### src/rtl/avr_irq_pkg.sv
// Shared definitions for the timer interrupt controller: FSM state encoding,
// interrupt-stage codes, TIFR bit positions, and vector address defaults.
package avr_irq_pkg;

    typedef enum logic [2:0] {
        ST_IDLE    = 3'd0,
        ST_REQ     = 3'd1,
        ST_PUSHL   = 3'd2,
        ST_PUSHH   = 3'd3,
        ST_VEC     = 3'd4,
        ST_HOLDOFF = 3'd5
    } irq_state_t;

    typedef logic [1:0] stage_t;

    localparam stage_t STAGE_NONE  = 2'd0;
    localparam stage_t STAGE_PUSHL = 2'd1;
    localparam stage_t STAGE_PUSHH = 2'd2;
    localparam stage_t STAGE_VEC   = 2'd3;

    localparam int TIFR_OCF2  = 7;
    localparam int TIFR_TOV2  = 6;
    localparam int TIFR_ICF1  = 5;
    localparam int TIFR_OCF1A = 4;
    localparam int TIFR_OCF1B = 3;
    localparam int TIFR_TOV1  = 2;
    localparam int TIFR_OCF0  = 1;
    localparam int TIFR_TOV0  = 0;

    localparam logic [13:0] VECTOR_BASE_DEF   = 14'h008;
    localparam int          VECTOR_STRIDE_DEF = 2;

    // The top flag bit owns the lowest vector; lower bits step upward.
    function automatic logic [13:0] vector_addr(
        input logic [13:0] base,
        input int          stride,
        input int          top,
        input int          idx
    );
        return base + 14'(stride * (top - idx));
    endfunction

endpackage

### src/rtl/irq_priority_encoder.sv
// Combinational highest-set-bit encoder for the pending interrupt vector.
// Ports: req (N flags in), valid (any bit set), idx (index of highest set bit).
module irq_priority_encoder #(
    parameter int N     = 8,
    parameter int IDX_W = $clog2(N)
) (
    input  logic [N-1:0]     req,
    output logic             valid,
    output logic [IDX_W-1:0] idx
);

    always_comb begin
        valid = |req;
        idx   = '0;
        // Ascending scan: the last hit, i.e. the highest bit, wins.
        for (int i = 0; i < N; i++) begin
            if (req[i]) begin
                idx = IDX_W'(i);
            end
        end
    end

endmodule

### src/rtl/interrupt_controller.sv
// Timer interrupt arbiter and entry sequencer: request/grant handshake with the
// control unit, PCL/PCH push stages, vector load, flag and I-bit clear strobes.
// Ports: clk, reset (sync, active-high); tifr_in/timsk_in/sreg_i flag inputs;
// instr_done/irq_grant/reti_done from control unit; irq_req, int_stage,
// int_active, sp_dec, mm_we, pc_overwrite, vector, flag_clear, sreg_i_clear out.
module interrupt_controller
    import avr_irq_pkg::*;
#(
    parameter int          NUM_SRC       = 8,
    parameter logic [13:0] VECTOR_BASE   = VECTOR_BASE_DEF,
    parameter int          VECTOR_STRIDE = VECTOR_STRIDE_DEF
) (
    input  logic               clk,
    input  logic               reset,
    input  logic [NUM_SRC-1:0] tifr_in,
    input  logic [NUM_SRC-1:0] timsk_in,
    input  logic               sreg_i,
    input  logic               instr_done,
    input  logic               irq_grant,
    input  logic               reti_done,
    output logic               irq_req,
    output logic [1:0]         int_stage,
    output logic               int_active,
    output logic               sp_dec,
    output logic               mm_we,
    output logic               pc_overwrite,
    output logic [13:0]        vector,
    output logic [NUM_SRC-1:0] flag_clear,
    output logic               sreg_i_clear
);

    localparam int IDX_W = $clog2(NUM_SRC);

    irq_state_t         state;
    irq_state_t         state_next;
    logic [NUM_SRC-1:0] pend;
    logic               enc_valid;
    logic [IDX_W-1:0]   enc_idx;
    logic [IDX_W-1:0]   win_idx;
    logic [IDX_W-1:0]   act_idx;
    logic [13:0]        vector_q;
    logic               take;

    assign pend = tifr_in & timsk_in & {NUM_SRC{sreg_i}};

    irq_priority_encoder #(
        .N     (NUM_SRC),
        .IDX_W (IDX_W)
    ) u_enc (
        .req   (pend),
        .valid (enc_valid),
        .idx   (enc_idx)
    );

    // Grant is honoured only while requesting and the request still stands.
    assign take = (state == ST_REQ) && !reti_done
                  && enc_valid && irq_grant;

    always_ff @(posedge clk) begin
        if (reset) begin
            state <= ST_IDLE;
        end else begin
            state <= state_next;
        end
    end

    // Winner tracks pend while arbitrating; the serviced index is frozen at
    // grant so flags arriving during entry cannot redirect the vector.
    always_ff @(posedge clk) begin
        if (reset) begin
            win_idx  <= '0;
            act_idx  <= '0;
            vector_q <= '0;
        end else begin
            if (state == ST_IDLE || state == ST_REQ) begin
                win_idx <= enc_idx;
            end
            if (take) begin
                act_idx  <= win_idx;
                vector_q <= vector_addr(VECTOR_BASE, VECTOR_STRIDE,
                                        NUM_SRC - 1, int'(win_idx));
            end
        end
    end

    always_comb begin
        state_next = state;
        unique case (state)
            ST_IDLE: begin
                if (reti_done) begin
                    state_next = ST_HOLDOFF;
                end else if (enc_valid) begin
                    state_next = ST_REQ;
                end
            end
            ST_REQ: begin
                if (reti_done) begin
                    state_next = ST_HOLDOFF;
                end else if (!enc_valid) begin
                    state_next = ST_IDLE;
                end else if (irq_grant) begin
                    state_next = ST_PUSHL;
                end
            end
            ST_PUSHL: state_next = ST_PUSHH;
            ST_PUSHH: state_next = ST_VEC;
            ST_VEC:   state_next = ST_IDLE;
            ST_HOLDOFF: begin
                // A RETI coinciding with the boundary re-arms the holdoff.
                if (reti_done) begin
                    state_next = ST_HOLDOFF;
                end else if (instr_done) begin
                    state_next = ST_IDLE;
                end
            end
            default: state_next = ST_IDLE;
        endcase
    end

    always_comb begin
        irq_req      = 1'b0;
        int_stage    = STAGE_NONE;
        int_active   = 1'b0;
        sp_dec       = 1'b0;
        mm_we        = 1'b0;
        pc_overwrite = 1'b0;
        flag_clear   = '0;
        sreg_i_clear = 1'b0;
        unique case (state)
            ST_REQ: begin
                irq_req = 1'b1;
            end
            ST_PUSHL: begin
                int_stage  = STAGE_PUSHL;
                int_active = 1'b1;
                sp_dec     = 1'b1;
                mm_we      = 1'b1;
            end
            ST_PUSHH: begin
                int_stage  = STAGE_PUSHH;
                int_active = 1'b1;
                sp_dec     = 1'b1;
                mm_we      = 1'b1;
            end
            ST_VEC: begin
                int_stage    = STAGE_VEC;
                int_active   = 1'b1;
                pc_overwrite = 1'b1;
                flag_clear   = NUM_SRC'(1) << act_idx;
                sreg_i_clear = 1'b1;
            end
            default: begin
            end
        endcase
    end

    assign vector = vector_q;

endmodule

### config.mk
export PLATFORM = ihp-sg13g2
export DESIGN_NAME = interrupt_controller
export DESIGN_NICKNAME = d
export VERILOG_FILES = /design/src/rtl/avr_irq_pkg.sv /design/src/rtl/irq_priority_encoder.sv /design/src/rtl/interrupt_controller.sv
export SDC_FILE = /design/constraint.sdc
export NUM_CORES = 1
export LEC_CHECK = 0
export ABC_AREA = 1
export BUFFER_PORTS_ARGS = -buffer_cell sg13g2_buf_4
export CORE_AREA = 25 25 88 91
export CTS_CLUSTER_DIAMETER = 100
export DETAILED_ROUTE_END_ITERATION = 16
export DIE_AREA = 0 0 113 116
export GPL_TIMING_DRIVEN = 0
export PLACE_DENSITY = 0.74
export SLEW_MARGIN = 15
export SYNTH_ARGS = -nofsm -noshare
export SYNTH_HDL_FRONTEND = slang
export SYNTH_SLANG_ARGS = --single-unit
### constraint.sdc
create_clock -name clk -period 1.9 [get_ports clk]
set_input_delay 0.095 -clock clk [delete_from_list [all_inputs] [get_ports clk]]
set_output_delay 0.095 -clock clk [all_outputs]
set_load 0.02 [all_outputs]
Word level (Yosys, flattened, before mapping). Cells that the tools add are included.

$add $sub $neg: 2. Equality and inequality tests: 8. Shift-type cells: 1. Mux-type cells: 21. Bitwise logic cells: 2. Reductions and logical operators: 10.

Operators by type and width (count): 3-bit 2-to-1 mux (11); 8-bit bitwise AND (2); 3-bit one-hot mux with 5 select lines (1); 8-bit 2-to-1 mux (1); 8-bit OR reduction (1); 1-bit by 3-bit << shifter with 8-bit output, first input constant (1); 5-bit by 5-bit adder with 6-bit output, first input constant (1); 3-bit by 2-bit == test with 1-bit output, second input constant (2); 3-bit == test, second input constant (2); 3-bit != test, second input constant (2); 2-bit one-hot mux with 3 select lines (1); 1-bit 2-to-1 mux (5); 2-bit 2-to-1 mux (2); 4-bit != test, second input constant (1); 3-bit by 3-bit subtractor with 4-bit output, first input constant (1); 3-bit by 1-bit == test with 1-bit output, second input constant (1); 1-bit logical AND (3); 3-bit logical NOT (1); 3-bit AND reduction (1); 3-bit OR reduction (1); 2-bit OR reduction (1); 1-bit logical NOT (1); 1-bit logical OR (1).

Flip-flop bits (word level): 23. Input port bits: 22. Output and inout port bits: 30. Word-level logic and storage cells: 48.

Logic depth before layout (Yosys ltp).
Depth after elaboration: 9. Depth in mapped cells: 11. Depth with buffers taken out: 11.

Hierarchy. From an unflattened synthesis, not the netlist that was laid out.

Cells, all modules: 134. Area total of the unflattened synthesis: 1618.4 sq um.

By module, submodules not included: interrupt_controller (times used 1, cells an instance 115, area each 1449.7 sq um, seq. area each 587.9 sq um); irq_priority_encoder (times used 1, cells an instance 19, area each 168.7 sq um, seq. area each 0.0 sq um).

Worst setup path after synthesis. No wires, ideal clock.

Kind: reg-to-output. From: reg state[2]. To: out flag_clear[0]. Arrival: 933 ps. Setup slack: 872 ps. Cell stages (with the launch flop): 7. Buffers on the path: 0. Path through: dfrbpq_1 inv_1 nor2_1 nand2_1 inv_1 nand2b_1 nor3_1.

Longest elaborated chain between the ends: 2.

RTL lines: from (decl) (line interrupt_controller.sv:34) `irq_state_t state;`; from (signal assigned) (line interrupt_controller.sv:63) `state <= state_next;`; 3-bit == test (line interrupt_controller.sv:129) `unique case (state)`; 8-bit 2-to-1 mux (line interrupt_controller.sv:129); to (decl) (line interrupt_controller.sv:28) `output logic [NUM_SRC-1:0] flag_clear,`.

No other way between the ends.

Worst setup path after layout.
From: reg state[2]. To: out flag_clear[4].

The elaborated chain is that of the path after synthesis.

==> flow_metrics.py <==
metrics = {
    "status": {
        "status": "completed",
    },
    "floorplan": {
        "pin_count": 52,
        "die_area_um2": 13100,
        "die_y_um": 116,
        "rows": 17,
        "start_util": 0.390,
        "taps": 0,
        "die_x_um": 113,
        "core_region_area_um2": 4010,
    },
    "timing": {
        "final_hold_viol_count": 0,
        "max_freq_ghz": 0.755,
        "fin_skew_ns": 0.00272,
        "slew_viol_final": 0,
        "setup_tns_ns": 0,
        "finalCritPeriodShare": 0.697,
        "min_period_ns": 1.32,
        "hold_ws_ns": 0.0932,
        "drv_fanout": 0,
        "tightest_slew_ns": 0.187,
        "slew_headroom": 0.925,
        "rsz0062_at_grt": "no",
        "report.final.setup_viol": 0,
    },
    "synth": {
        "yosys-top-cells-area": "dfrbpq_1, nor3_1, nand2_1",
        "synth_top_cell_by_area": "dfrbpq_1",
        "ys.flop_type": "dfrbpq_1",
        "synth_cell_type_count": 23,
        "yosysTopAreaCellShare": 0.376,
        "netlist_top_cells_count": "nand2_1, nor3_1, buf_1, dfrbpq_1",
        "synth_area_per_cell_um2": 12.4,
        "seq_area_frac_synth": 0.376,
        "synth_area_um2": 1560,
        "synth_most_common_cell": "nand2_1",
        "ys_ff_latch": 12,
        "yosysWarnings": 1,
        "syn_inst": 126,
    },
    "routing": {
        "first_iter_violations": 32,
        "viasPerCell": 4.72,
        "detail-route-antenna-nets": 0,
        "wire_per_inst_um": 21.5,
        "wirelength_um": 4080,
        "num_vias": 896,
        "first_pass_iters": 4,
        "drc": 0,
    },
    "power_and_ir_drop": {
        "leakage_nw": 116,
        "power_density_nw_per_um2": 291,
        "total_power_uw": 679,
        "ir_worst_vdd_uv": 2250,
    },
    "clocking": {
        "h-tree-depth": 1,
        "cts_setup_buffers": 0,
        "cts_resized": 0,
        "cts_inserted_buffers": 3,
        "hold_buffers": 0,
        "cts_tree": "built",
        "clk_pin_slew_ns": 0.07,
        "clk_latency_ns": 0.17,
        "cts_sinks": 12,
        "cts_root_buf": "buf_2",
        "cts_buffer_depth": 2,
    },
    "job": {
        "maxCapViolCount": 0,
    },
    "cells_and_area": {
        "antenna_cells": 0,
        "area_delta_synth_final_pct": 49.1,
        "drive_above_1_share": 0.337,
        "nets": 214,
    },
    "worst_setup_path": {
        "crit_path_end_kind": "output port",
        "worst-path-buf-inv": 3,
        "startpoint_type": "flop",
        "slowest_stage": "dfrbpq_1",
        "cp.required_ns": 1.80,
        "slowest_delay_ns": 0.25,
        "crit_fanout": 5,
        "crit_family": "simple AND/OR/NAND/NOR gates",
        "crit_arrival_ns": 1.23,
        "crit_chain": "inv_1 -> nor2_1 -> nand2_1 -> inv_1 -> nand2_1 -> nor3_1 -> buf_4",
        "criticalPathCategory": "flop to output port",
    },
    "min_path": {
        "hold_class": "input pin to flop",
    },
    "global_route": {
        "antenna_found_initial": 0,
        "grtUsageTotal": 0.0443,
        "grt_pass1_wl_um": 6360,
        "grt_overflow_total": 0,
        "grt_max_degree": 9,
        "grt_pass1_vias": 922,
    },
    "place": {
        "gp_congestion": 0.553,
        "dp_hpwl_um": 3630,
        "port_buffers": 41,
    },
}
## area by class of cell
class / count / area [um^2]
buffer: 13 / 94.3
clock buffer: 3 / 27.2
fill: 249 / 1680
inverter: 14 / 85.3
multi-input combinational: 85 / 780
sequential: 12 / 588
tie: 22 / 160
timing repair buffer: 41 / 595
## worst reg2reg max path, delay by kind of cell, from the launching register on
kind                   cells  stage delay, ns
flip-flops                 1            0.24
AND/OR/NAND/NOR            6            0.56
buffers and inverters      2            0.15
AO/OA/AOI/OAI              1            0.04
## metrics by stage
stage,area [um^2],std cells,util,setup WS [ns]
6_report,2330,190,0.581,0.576
5_1_grt,2330,190,0.581,0.400
4_1_cts,2330,190,0.581,0.562
3_5_place_dp,2300,187,0.574,0.782
2_1_floorplan,1710,146,-,0.872
3_3_place_gp,2300,187,0.574,0.836
## final timing paths
check,startpoint,end,slack [ns],cells after the start
max reg2reg,state[1]$_SDFFE_PP0P_,vector[2]$_SDFFE_PP0P_,0.78,9
min,reset,vector[3]$_SDFFE_PP0P_,0.09,2
max,state[2]$_SDFFE_PP0P_,flag_clear[4],0.58,7
min reg2reg,vector[1]$_SDFFE_PP0P_,vector[1]$_SDFFE_PP0P_,0.32,2
## layout by cell type (no fill, tap or decap), types with 5 or more instances in the layout
cell type   n
tielo      10
nor3_1     14
buf_1      13
a21oi_1     5
tiehi      12
dfrbpq_1   12
nand3_1    11
nor2_1      8
nand2_1    17
inv_1      11
o21ai_1     6
buf_4      41
nor2_2      9
## power breakdown
part	switching (mW)	internal, mW	total [mW]
logic	0.114	0.0954	0.209
clock network	0.0500	0.0316	0.0818
registers	0.0156	0.372	0.388
total	0.179	0.499	0.679
## flip-flops by register name, indices dropped and copies added, names as in the netlist
signal,count
vector,4
state,3
win_idx,3
act_idx,2
## layer usage
| layer | GRT usage | wire, um |
|---|---|---|
| Metal4 | 0 | 59 |
| Metal3 | 0.0672 | 1760 |
| Metal2 | 0.115 | 2260 |
| Metal5 | 0 | 0 |
## cells by family (layout without fill, tap and decap cells)
| logic type | Yosys count | after routing | synth area share |
|---|---|---|---|
| other | 2 | 22 | 0.00929 |
| DFF | 12 | 12 | 0.376 |
| and+or+nand+nor | 70 | 70 | 0.401 |
| AOI/OAI and AO/OA | 15 | 15 | 0.0987 |
| buffers and inverters | 27 | 71 | 0.115 |
Note: power is estimated with default switching activity, not from simulation.
